**src/rtl/pc_gen.sv**
```systemverilog
// pc_gen: fetch-stage program counter with reset vector, redirects, alignment check, halt/resume and fetch counter
module pc_gen #(
  parameter int XLEN = 64,
  parameter logic [XLEN-1:0] RESET_VEC = '0,
  parameter bit C_EXT = 1'b0
) (
  input  logic            clk,
  input  logic            rst,
  input  logic            stall,
  input  logic            fetch_ready,
  input  logic            br_redirect,
  input  logic [XLEN-1:0] br_target,
  input  logic            trap_redirect,
  input  logic [XLEN-1:0] trap_target,
  input  logic            halt_req,
  input  logic            resume,
  output logic [XLEN-1:0] pc,
  output logic            pc_valid,
  output logic            misalign_err,
  output logic [XLEN-1:0] misalign_addr,
  output logic [31:0]     fetch_count
);
  typedef enum logic [1:0] {BOOT, RUN, HALTED} state_t;
  localparam logic [XLEN-1:0] AMASK = C_EXT ? XLEN'(1) : XLEN'(3);
  state_t state;
  logic accept, br_mis, br_ok, br_rej;
  logic [XLEN-1:0] pc_next;
  always_comb begin
    accept = state == RUN && fetch_ready && !stall;
    br_mis = |(br_target & AMASK);
    br_ok = br_redirect && !br_mis;
    br_rej = br_redirect && br_mis && !trap_redirect;
    pc_next = trap_redirect ? trap_target & ~AMASK : br_ok ? br_target : accept ? pc + XLEN'(4) : pc;
  end
  always_ff @(posedge clk) begin
    if (rst) begin
      pc <= RESET_VEC;
      state <= BOOT;
      misalign_err <= 1'b0;
      misalign_addr <= '0;
      fetch_count <= '0;
    end else begin
      pc <= pc_next;
      fetch_count <= fetch_count + 32'(accept && !trap_redirect && !br_ok);
      misalign_err <= br_rej;
      if (br_rej) misalign_addr <= br_target;
      state <= state == BOOT ? RUN : state == RUN ? (halt_req ? HALTED : RUN) : (resume || trap_redirect ? RUN : HALTED);
    end
  end
  assign pc_valid = state == RUN;
endmodule

```
**config.mk**
```make
export PLATFORM = asap7
export DESIGN_NAME = pc_gen
export DESIGN_NICKNAME = d
export VERILOG_FILES = /design/src/rtl/pc_gen.sv
export SDC_FILE = /design/constraint.sdc
export NUM_CORES = 1
export LEC_CHECK = 0
export BUFFER_PORTS_ARGS = -buffer_cell BUFx3_ASAP7_75t_R
export CORE_UTILIZATION = 50
export CORNER = TC
export CTS_CLUSTER_SIZE = 10
export DETAILED_ROUTE_END_ITERATION = 12
export PLACE_DENSITY = 0.83
export SYNTH_ARGS = -nofsm -noshare
export SYNTH_HDL_FRONTEND = slang
export SYNTH_SLANG_ARGS = --single-unit
export TNS_END_PERCENT = 10
```
**constraint.sdc**
```tcl
# times in ps, capacitances in fF
create_clock -name clk -period 390 [get_ports clk]
set_clock_uncertainty 10 [all_clocks]
set_input_delay 78 -clock clk [delete_from_list [all_inputs] [get_ports clk]]
set_output_delay 78 -clock clk [all_outputs]
set_load 0.5 [all_outputs]
```
# Word level (Yosys, flattened, before mapping)

Index checks and enable logic that the tools add are counted.

Reduce and logical (&&, ||, !) cells: 18
$add $sub $neg: 2
Equal/unequal tests: 1
Multiplexer cells: 7

Operator list:

| operator              | number |
|---|---|
| $mux 64               | 3 |
| $add 64x3->64 const B | 1 |
| $add 32x1->32         | 1 |
| $logic_and 1x1->1     | 7 |
| $mux 2                | 3 |
| $reduce_or 2->1       | 3 |
| $logic_not 1->1       | 4 |
| $reduce_bool 3->1     | 1 |
| $eq 2x1->1 const B    | 1 |
| $logic_not 2->1       | 1 |
| $reduce_bool 2->1     | 1 |
| $logic_or 1x1->1      | 1 |
| $mux 1                | 1 |

Word-level logic and storage cells: 35
Input port bits: 136
Output and inout port bits: 162
Flip-flop bits (word level): 163

# Depth between registers and ports, before layout

Gate-level depths: netlist (run 1).

Word-level depth: 6
Mapped depth: 9
Gate-level depth less buffers: 6

# Worst setup path before layout (run 1)

OpenSTA, ideal clock, no wires.

Path kind: in2reg
From: input fetch_ready
To: register fetch_count[25]
Setup time: 17.2 ps
Stages on the path: 8
Path buffers: 2
Path slack: 30.8 ps
Data arrival time: 332.1 ps
Required time: 362.8 ps
Cells stage by stage: INVx1 OR4x1 BUFx2 OR5x1 BUFx2 OR3x1 XNOR2x2 AND2x2

Word-level cells in the longest chain between the ends: 5

RTL lines:

| element                         | RTL line | text |
|---|---|---|
| start, declared                 | 10       | `input logic fetch_ready,` |
| $logic_and 1x1->1 (2 in series) | 29       | `accept = state == RUN && fetch_ready && !stall;` |
| $logic_and 1x1->1 (2 in series) | 44       | `fetch_count <= fetch_count + 32'(accept && !trap_redirect && !br_ok);` |
| $add 32x1->32                   | 44       |  |
| end signal, assigned            | 44       |  |
| end, declared                   | 21       | `output logic [31:0] fetch_count` |

No other way between the ends.
A chain may end at the register's enable or synchronous reset.

# Worst setup path in the final report (run 1)

From: register pc[4]
To: register pc[50]

Word-level cells in the longest chain between the ends: 4

RTL lines:

| element                | RTL line | text |
|---|---|---|
| start, declared        | 17       | `output logic [XLEN-1:0] pc,` |
| start signal, assigned | 43       | `pc <= pc_next;` |
| $add 64x3->64          | 33       | `pc_next = trap_redirect ? trap_target & ~AMASK : br_ok ? br_target : accept ? pc + XLEN'(4) : pc;` |
| $mux 64 (3 in series)  | 33       |  |

No other way between the ends. The select of a mux whose other input is x is not followed.

==> results of run 1 <==
-- timing repair --
action	in CTS	in global routing
hold buffers	2	1
setup buffers	0	0
endpoints found under the hold margin	2	1
setup endpoints to repair	0	0
-- worst max path at each step --
| stage | from | to | slack (ps) | cells after the start |
|---|---|---|---|---|
| final | pc[4]$_SDFFE_PP0P_ | pc[50]$_SDFFE_PP0P_ | 16 | 7 |
| after detailed placement | fetch_ready | fetch_count[8]$_SDFF_PP0_ | 20 | 8 |
| after floorplan | fetch_ready | fetch_count[25]$_SDFF_PP0_ | 31 | 8 |
| after global placement | pc[4]$_SDFFE_PP0P_ | pc[58]$_SDFFE_PP0P_ | 27 | 7 |
| after CTS | pc[4]$_SDFFE_PP0P_ | pc[50]$_SDFFE_PP0P_ | 20 | 7 |
| after global routing | pc[4]$_SDFFE_PP0P_ | pc[50]$_SDFFE_PP0P_ | 8 | 7 |
-- cells by family (layout without fill, tap and decap cells) --
family	after synthesis	in the layout	share of synthesized area [%]
DFF	163	163	34.53
buffers and inverters	262	571	10.25
AOI/OAI and AO/OA	325	325	27.42
and+or+nand+nor	366	366	24.42
xor gates and xnor gates	29	29	3.379
-- cells in the final DEF (no fill, tap or decap), types with 3 or more instances in the layout --
master	netlist	final
BUFx3	3	348
INVx1	180	178
DFFHQNx1	163	163
OA211x2	105	105
NAND2x1	98	98
OR3x1	71	71
OR4x1	53	53
AO21x1	48	48
OA21x2	46	46
OR2x2	37	37
AND3x1	36	36
OAI21x1	34	34
AND2x2	32	32
XNOR2x2	29	29
AO221x1	27	27
AO32x1	23	23
BUFx10	0	17
OR5x1	16	16
NOR2x1	16	16
AOI21x1	14	14
OA22x2	9	9
BUFx6f	3	8
INVx6	0	5
AOI211x1	4	4
NOR3x1	4	4
CKINVDCx5p33	0	4
AO22x1	3	3
OA222x2	3	3
OAI22x1	3	3
BUFx2	76	3
-- worst max-delay path, cell delays in order (launching register included) --
cell and delay (ps):
DFFHQNx1 62, OR5x1 69, OR2x2 38, OR4x2 61
BUFx3 37, OR3x1 35, AND3x1 18, OA211x2 31
-- metrics by stage --
stage	setup slack, ps	area, um2	hold WS [ps]	cells
floorplan	30.75	137.7	48.77	1145
global placement	26.56	166.6	50.89	1541
detailed placement	20.30	166.6	51.46	1541
CTS	19.72	173.5	1.773	1575
global route	7.802	173.6	0.4158	1576
finish	15.61	173.6	3.290	1576
-- metal layers --
metal	share of wire (%)	routed length, um	vias to the layer above	global-route usage (%)
M2	34	1320	6491	30.69
M4	15	607	189	5.183
M3	46	1818	1095	26.19
M6	0	0	0	0
M5	4.4	173	0	3.868
M7	0	0	-	0
M1	-	-	4614	-
-- report_power, final --
| group | leakage [nW] | switching (mW) | internal (mW) | total [mW] |
|---|---|---|---|---|
| registers | 36.5 | 0.0268 | 0.531 | 0.558 |
| clock network | 8.06 | 0.234 | 0.240 | 0.474 |
| logic | 122 | 0.115 | 0.151 | 0.266 |
| total | 167 | 0.376 | 0.922 | 1.30 |
-- final cells by class --
cell class / count / area (um2) / share of cell area [%]
clock buffers: 19 / 4.010 / 2.309
clock inverters: 13 / 2.756 / 1.587
inverters: 180 / 7.917 / 4.560
multi-input cells: 720 / 76.02 / 43.79
flip-flops and latches: 163 / 47.53 / 27.38
well taps: 122 / 3.558 / 2.049
repair buffers: 359 / 31.83 / 18.33
-- flip-flops by register name, summed over array words and instances, names as in the netlist --
signal and count:
pc 64, misalign_err 1, fetch_count 32, misalign_addr 64, state 2
==> impl_results.md, run 1 <==
* Pins Over Slew Limit at 0
* Achievable Freq at 2.671 GHz
* Post-Syn Nets at 1281
* CTS resizes at 0
* Worst R2R End: pc[50]$_SDFFE_PP0P_
* Power after layout at 1.298 mW
* WP data required at 457 ps
* Number of nets in the layout at 1577
* Maximum buffer depth of the clock tree at 2
* Seq/Total Area, Yosys at 34.53%
* Worst hold stages at 3
* P_leak at 166.9 nW
* Clock Latency Late Sink at 89 ps
* Reg2Reg Depth at 7
* Placer Congestion at 0.6025
* Status: completed
* Via Count at 12389
* Post-DR vias/cell at 7.861
* Pin count of the biggest net entering global routing at 137
* CTS Sinks at 163
* Syn Inst Count at 1145
* Gr usage total at 13.43%
* Hold Fails Final Rpt at 0
* WHS Endpoint: pc[51]$_SDFFE_PP0P_
* Crit. End Element: flip-flop
* Core footprint at 272.2 um2
* Root Buffer: BUFx4
* WS Path Type: reg -> reg
* Starting Density at 50.58%
* I/O pins at 298
* Worst Hold Class: in -> reg
* Slew @ Worst Pin at 278.3 ps
* Max_cap viols at 0
* Hold Startpoint: br_target[51]
* Area grow syn2layout at 26.12%
* Routed len/inst at 2.487 um
* Top cells by area, synth: DFFHQNx1, OA211x2, NAND2x1
* Worst IR Drop VDD at 0.003488 V
* Fraction of registers with async set or reset after synthesis at 0%
* Vias in the first global route at 11265
* Final WL at 3920 um
* Final min period at 374.4 ps
* Worst slew margin at 13.04%
* R2R Setup Slk at 16 ps
* Drt first pass iters at 4
* DRT iter0 DRCs at 393
* Drt drc at 0
* Diodes inserted at 0
* Power density of the placed cells at 7476 mW/mm2
* DP HPWL at 2916 um
* Top-count cell post-synth: INVx1
* Die width at 18.59 um
* Die H at 18.59 um
* Row count at 61
* H-Tree Level Count at 4
* Port Buffers at 295
* ANT nets after route at 0
* Fill cells at 1429
* Post-synth top cells: INVx1, DFFHQNx1, OA211x2, NAND2x1, BUFx2
* RSZ-0062 raised after global routing: false
* Worst-path clk slew at 18 ps
* CP Launch Type: flip-flop
* Ys flop type: DFFHQNx1
* CP Data Arrival Time at 442 ps
* Fraction of layout cells with a size suffix above 1 at 45.32%
* Clock buffer count from CTS at 17
* Seq cells post-synth at 163
* Netlist cell types at 34
* Setup TNS at 0 ps
* Yosys warns at 1
* Grt ovf at 0
* Top cell type's share of synthesized area at 34.53%
* Endpoints failing setup at 0
* Wire length of the first global-routing pass at 5911 um
* Finished Core Util at 63.80%
* Worst R2R Start: pc[4]$_SDFFE_PP0P_
* Mapped cell area at 137.7 um2
* Critical Path Fanout Max at 10
* Die area at 345.7 um2
* Largest area contributor in the netlist: DFFHQNx1
* CTS tree: built
* Final Cycle Share at 96.00%
* Syn Area/Cell at 0.1202 um2
(Power assumes the default switching activity.)
==> inputs of run 2 (changes only) <==
Settings changed: CORE_ASPECT_RATIO from default to 0.6, SLEW_MARGIN from default to 20.
==> impl_results.md, run 2 (synthesized netlist as in run 1, its figures left out) <==
* Status: completed
* CTS tree: built
* Root Buffer: BUFx8
* Biggest regs: misalign_addr (64), pc (64), fetch_count (32)
* Die area at 347.9 um2
* Worst hold stages at 3
* Crit. path cell count at 7
* Via Count at 12721
* Row count at 47
* CTS Sinks at 163
* Pins Over Slew Limit at 0
* Die width at 23.42 um
* Number of nets in the layout at 1583
* CP Data Arrival Time at 440 ps
* Worst Hold Class: in -> reg
* Combinational Power Share at 18.3%
* Diodes inserted at 0
* ANT nets after route at 0
* DP HPWL at 3172 um
* M4 Usage GRT at 6.603%
* Clk pwr share at 44.0%
* Final min period at 378.2 ps
* Most frequent cells in the layout: BUFx3, INVx1, DFFHQNx1, OA211x2, NAND2x1
* Worst slew margin at 50.59%
* Internal power at 1.111 mW
* P_leak at 172.5 nW
* Sequential Power Share at 37.8%
* CP bufs+invs at 1
* Hold_buf cts at 0
* M3 GRT Util at 23.83%
* WP data required at 451 ps
* Area grow syn2layout at 27.07%
* Clock Latency Late Sink at 80 ps
* Worst IR Drop VDD at 0.005113 V
* CP top delay family: simple AND/OR/NAND/NOR gates
* Fin area at 174.9 um2
* Max_cap viols at 0
* Setup TNS at 0 ps
* Clock buffer count from CTS at 17
* Vias in the first global route at 11320
* Sw Ratio at 25.18%
* CTS resizes at 0
* Pin count of the biggest net entering global routing at 60
* Area taken by multi-input logic gates at 76.02 um2
* M2 global-route usage at 35.38%
* Endpoints failing setup at 0
* Sw Pwr at 0.3739 mW
* Placed cell area at 166.5 um2
* Placer Congestion at 0.6141
* Die H at 14.85 um
* Final WL at 4204 um
* Maximum buffer depth of the clock tree at 2
* Achievable Freq at 2.644 GHz
* Gr usage total at 14.22%
* Final Cycle Share at 96.98%
* Area occupied by registers at 47.53 um2
* Wire length of the first global-routing pass at 6261 um
* Critical Path Fanout Max at 10
* CP max-delay cell: OR5x1
* Grt ovf at 0
* Post-DR vias/cell at 8.186
* RSZ-0062 raised after global routing: false
* Commonest non-fill, non-tap cell in the layout: BUFx3
* I/O pins at 298
* Routed len/inst at 2.705 um
* Hold Fails Final Rpt at 0
* Worst-path clk slew at 16 ps
* WS Path Type: reg -> reg
* Layout Cells excl Fill at 1554
* Postcts setup bufs at 0
* Critical path, cell by cell: OR5x1 -> OR2x2 -> OR4x2 -> BUFx3 -> OA21x2 -> AO221x1 -> AO32x1
* Reg2Reg Depth at 7
* Starting Density at 50.73%
* Drt drc at 0
* Drt first pass iters at 4
* Power density of the placed cells at 8487 mW/mm2
* Fraction of layout cells with a size suffix above 1 at 45.55%
* Cells after DPL at 1522
* H-Tree Level Count at 4
* Fill cells at 1391
* Core footprint at 271.4 um2
* Crit. End Element: flip-flop
* DRT iter0 DRCs at 445
* Gr busiest metal: M2
* Port Buffers at 295
* CP Launch Type: flip-flop
* Slowest cell delay on critical path at 72 ps
* Slew @ Worst Pin at 158.1 ps
==> run 2: final timing paths <==
check,endpoint,from,slack [ps]
worst max-delay path,pc[49]$_SDFFE_PP0P_,pc[6]$_SDFFE_PP0P_,12
worst min-delay path,pc[63]$_SDFFE_PP0P_,trap_target[63],7
worst max register to register,pc[49]$_SDFFE_PP0P_,pc[6]$_SDFFE_PP0P_,12
worst min register to register,pc[1]$_SDFFE_PP0P_,pc[1]$_SDFFE_PP0P_,53
==> run 2: final cells by class <==
class,count,share of cell area (%)
inverters,180,4.526
repair buffers,365,18.49
multi-input cells,720,43.46
well taps,94,1.567
flip-flops and latches,163,27.17
clock buffers,27,4.401
clock inverters,5,0.3917
==> run 2: power by group through the flow <==
stage	registers (mW)	logic (mW)	clock network, mW
floorplan	0.575	0.155	0
global placement	0.574	0.267	0
detailed placement	0.574	0.269	0
CTS	0.561	0.270	0.654
global route	0.562	0.282	0.670
finish	0.561	0.271	0.653
==> run 2: through the flow <==
stage                     util [%]  power [mW]  hold WS [ps]  worst slack (ps)
final                        64.46       1.485         7.352             11.77
after global routing         64.46       1.515         5.735             8.410
after CTS                    64.46       1.485         4.411             20.92
after detailed placement     61.37      0.8428         50.80             26.83
after global placement       61.37      0.8403         50.99             29.27
after floorplan                  -      0.7297         48.77             30.75
==> run 2: routing by layer <==
metal | part of all wire (%) | wire length, um
M5 | 4.7 | 196
M7 | 0.024 | 1
M3 | 41 | 1713
M2 | 36 | 1521
M6 | 0.024 | 1
M4 | 18 | 769
==> run 2: tightest hold or removal path: stages <==
cell and delay (ps):
BUFx3 14, AOI22x1 9, OAI22x1 8
==> inputs of run 3 (changes only) <==
Settings changed: ABC_AREA from default to 1, PLACE_DENSITY 0.83 to 0.77.
==> impl_results.md, run 3 <==
* Hold Startpoint: br_target[6]
* Worst hold stages at 2
* Die area at 401.0 um2
* Final WL at 4423 um
* WHS Endpoint: misalign_addr[6]$_SDFFE_PP0P_
* CP Data Arrival Time at 415 ps
* Endpoints failing setup at 0
* M4 Usage GRT at 5.798%
* RSZ-0062 raised after global routing: false
* Drt first pass iters at 4
* Seq cells post-synth at 163
* M3 GRT Util at 23.76%
* M2 global-route usage at 31.92%
* I/O pins at 298
* Post-synth top cells: OA21x2, INVx1, DFFHQNx1, NOR2x1, NAND2x1
* CTS tree: built
* Commonest non-fill, non-tap cell in the layout: BUFx3
* Status: completed
* Grt ovf at 0
* WP data required at 446 ps
* Worst IR Drop VDD at 0.004259 V
* Area grow syn2layout at 21.54%
* Most frequent cells in the layout: BUFx3, OA21x2, INVx1, DFFHQNx1, NOR2x1
* Via Count at 13494
* Pin count of the biggest net entering global routing at 77
* Fraction of layout cells with a size suffix above 1 at 41.28%
* Vias in the first global route at 12408
* Port Buffers at 295
* Seq/Total Area, Yosys at 29.45%
* Starting Density at 50.60%
* Setup TNS at 0 ps
* Finished Core Util at 61.49%
* Top cell type's share of synthesized area at 29.45%
* Worst-path clk slew at 13 ps
* Row count at 51
* CTS Sinks at 163
* Crit. End Element: flip-flop
* Biggest regs: misalign_addr (64), pc (64), fetch_count (32)
* Worst slew margin at 43.04%
* Clock Latency Late Sink at 82 ps
* WS Path Type: reg -> reg
* Top cells by area, synth: DFFHQNx1, OA21x2, NOR2x1
* Hold Fails Final Rpt at 0
* Placer Congestion at 0.6090
* Postcts setup bufs at 0
* Max_cap viols at 0
* ANT nets after route at 0
* Reg2Reg Depth at 9
* CP Launch Type: flip-flop
* CTS resizes at 0
* P_leak at 184.6 nW
* Routed len/inst at 2.481 um
* Area occupied by registers at 47.53 um2
* Root Buffer: BUFx8
* Worst R2R Start: pc[2]$_SDFFE_PP0P_
* Largest area contributor in the netlist: DFFHQNx1
* Wire length of the first global-routing pass at 6683 um
* Die H at 15.92 um
* Area taken by multi-input logic gates at 99.25 um2
* Worst Hold Class: in -> reg
* Final Cycle Share at 92.23%
* Mapped cell area at 161.4 um2
* Top-count cell post-synth: OA21x2
* Syn Inst Count at 1403
* DRT iter0 DRCs at 176
* Post-DR vias/cell at 7.568
* Drt drc at 0
* Slew @ Worst Pin at 182.3 ps
* R2R Setup Slk at 30 ps
* H-Tree Level Count at 4
* Maximum buffer depth of the clock tree at 2
* Gr busiest metal: M2
* Die width at 25.19 um
* Power density of the placed cells at 7782 mW/mm2
* Critical Path Fanout Max at 8
* Achievable Freq at 2.780 GHz
* Core footprint at 319.0 um2
* Final min period at 359.7 ps
* Diodes inserted at 0
* Fill cells at 1656
* Pins Over Slew Limit at 0
* Clock buffer count from CTS at 17
* Post-Syn Nets at 1539
* DP HPWL at 3484 um
* Number of nets in the layout at 1806
* Syn Area/Cell at 0.1150 um2
* Hold_buf cts at 0
* Fraction of registers with async set or reset after synthesis at 0%
* Gr usage total at 13.34%
* Worst R2R End: pc[19]$_SDFFE_PP0P_
* Netlist cell types at 33
* Ys flop type: DFFHQNx1
* Yosys warns at 1
-- run 3: cell types whose count changed in the layout (fill, tap and decap cells not counted), sizes merged, moves of 35 or more --
cell | before | now
OR3 | 71 | 11
NOR2 | 16 | 173
OR4 | 54 | 3
OA21 | 46 | 230
OR2 | 37 | 2
OA211 | 105 | 3
BUF | 392 | 347
XOR2 | 0 | 35
AO21 | 48 | 97
AOI21 | 14 | 87
-- run 3: critical path: stages, from the launching register on --
cell and delay [ps]:
DFFHQNx1 75, NOR2x2 28, NAND2x2 23, NOR2x2 23, BUFx3 37, NAND2x2 29, NOR2x1 33, XOR2x2 41
OA21x2 20, OA21x2 21
-- run 3: cells by family (layout without fill, tap and decap cells) --
kind of cell	after synthesis	count (layout)	synth area share, %
and+or+nand+nor	448	448	27.04
buffers and inverters	279	557	9.061
DFF	163	163	29.45
xor gates and xnor gates	35	35	3.505
AOI/OAI and AO/OA	478	478	30.95
-- run 3: power breakdown --
part,switching (mW),internal (mW)
Sequential,0.0288,0.536
Combinational,0.138,0.161
Clock,0.222,0.441
Total,0.389,1.14
-- run 3: metrics by stage --
step | power, mW | cell area, um2 | hold WS, ps | cells | setup slack (ps)
after floorplan | 0.7713 | 161.4 | 48.33 | 1403 | 78.77
after global placement | 0.8740 | 187.9 | 50.49 | 1753 | 25.53
after detailed placement | 0.8757 | 187.9 | 50.99 | 1753 | 23.34
after CTS | 1.530 | 196.2 | 7.507 | 1783 | 37.01
after global routing | 1.562 | 196.2 | 5.616 | 1783 | 22.04
final | 1.527 | 196.2 | 11.14 | 1783 | 30.32
-- run 3: cell type report --
class                   count  share of cell area [%]
multi-input cells         961                   50.59
clock inverters             2                 0.09663
clock buffers              28                   4.110
flip-flops and latches    163                   24.23
inverters                 208                   4.720
repair buffers            319                   14.73
well taps                 102                   1.516
-- run 3: how the worst max path moves through the flow --
stage / start / endpoint / depth (start not counted)
finish: pc[2]$_SDFFE_PP0P_ / pc[19]$_SDFFE_PP0P_ / 9
global route: pc[2]$_SDFFE_PP0P_ / pc[63]$_SDFFE_PP0P_ / 10
CTS: pc[2]$_SDFFE_PP0P_ / pc[19]$_SDFFE_PP0P_ / 9
detailed placement: br_target[0] / fetch_count[31]$_SDFF_PP0_ / 11
global placement: br_target[0] / fetch_count[31]$_SDFF_PP0_ / 11
floorplan: br_target[0] / fetch_count[31]$_SDFF_PP0_ / 11
-- run 3: layer usage --
| metal | vias up | routed length (um) |
|---|---|---|
| M1 | 5082 | - |
| M2 | 7200 | 1716 |
| M3 | 1001 | 1884 |
| M4 | 211 | 615 |
| M5 | 0 | 206 |
| M6 | 0 | 0 |
| M7 | - | 0 |
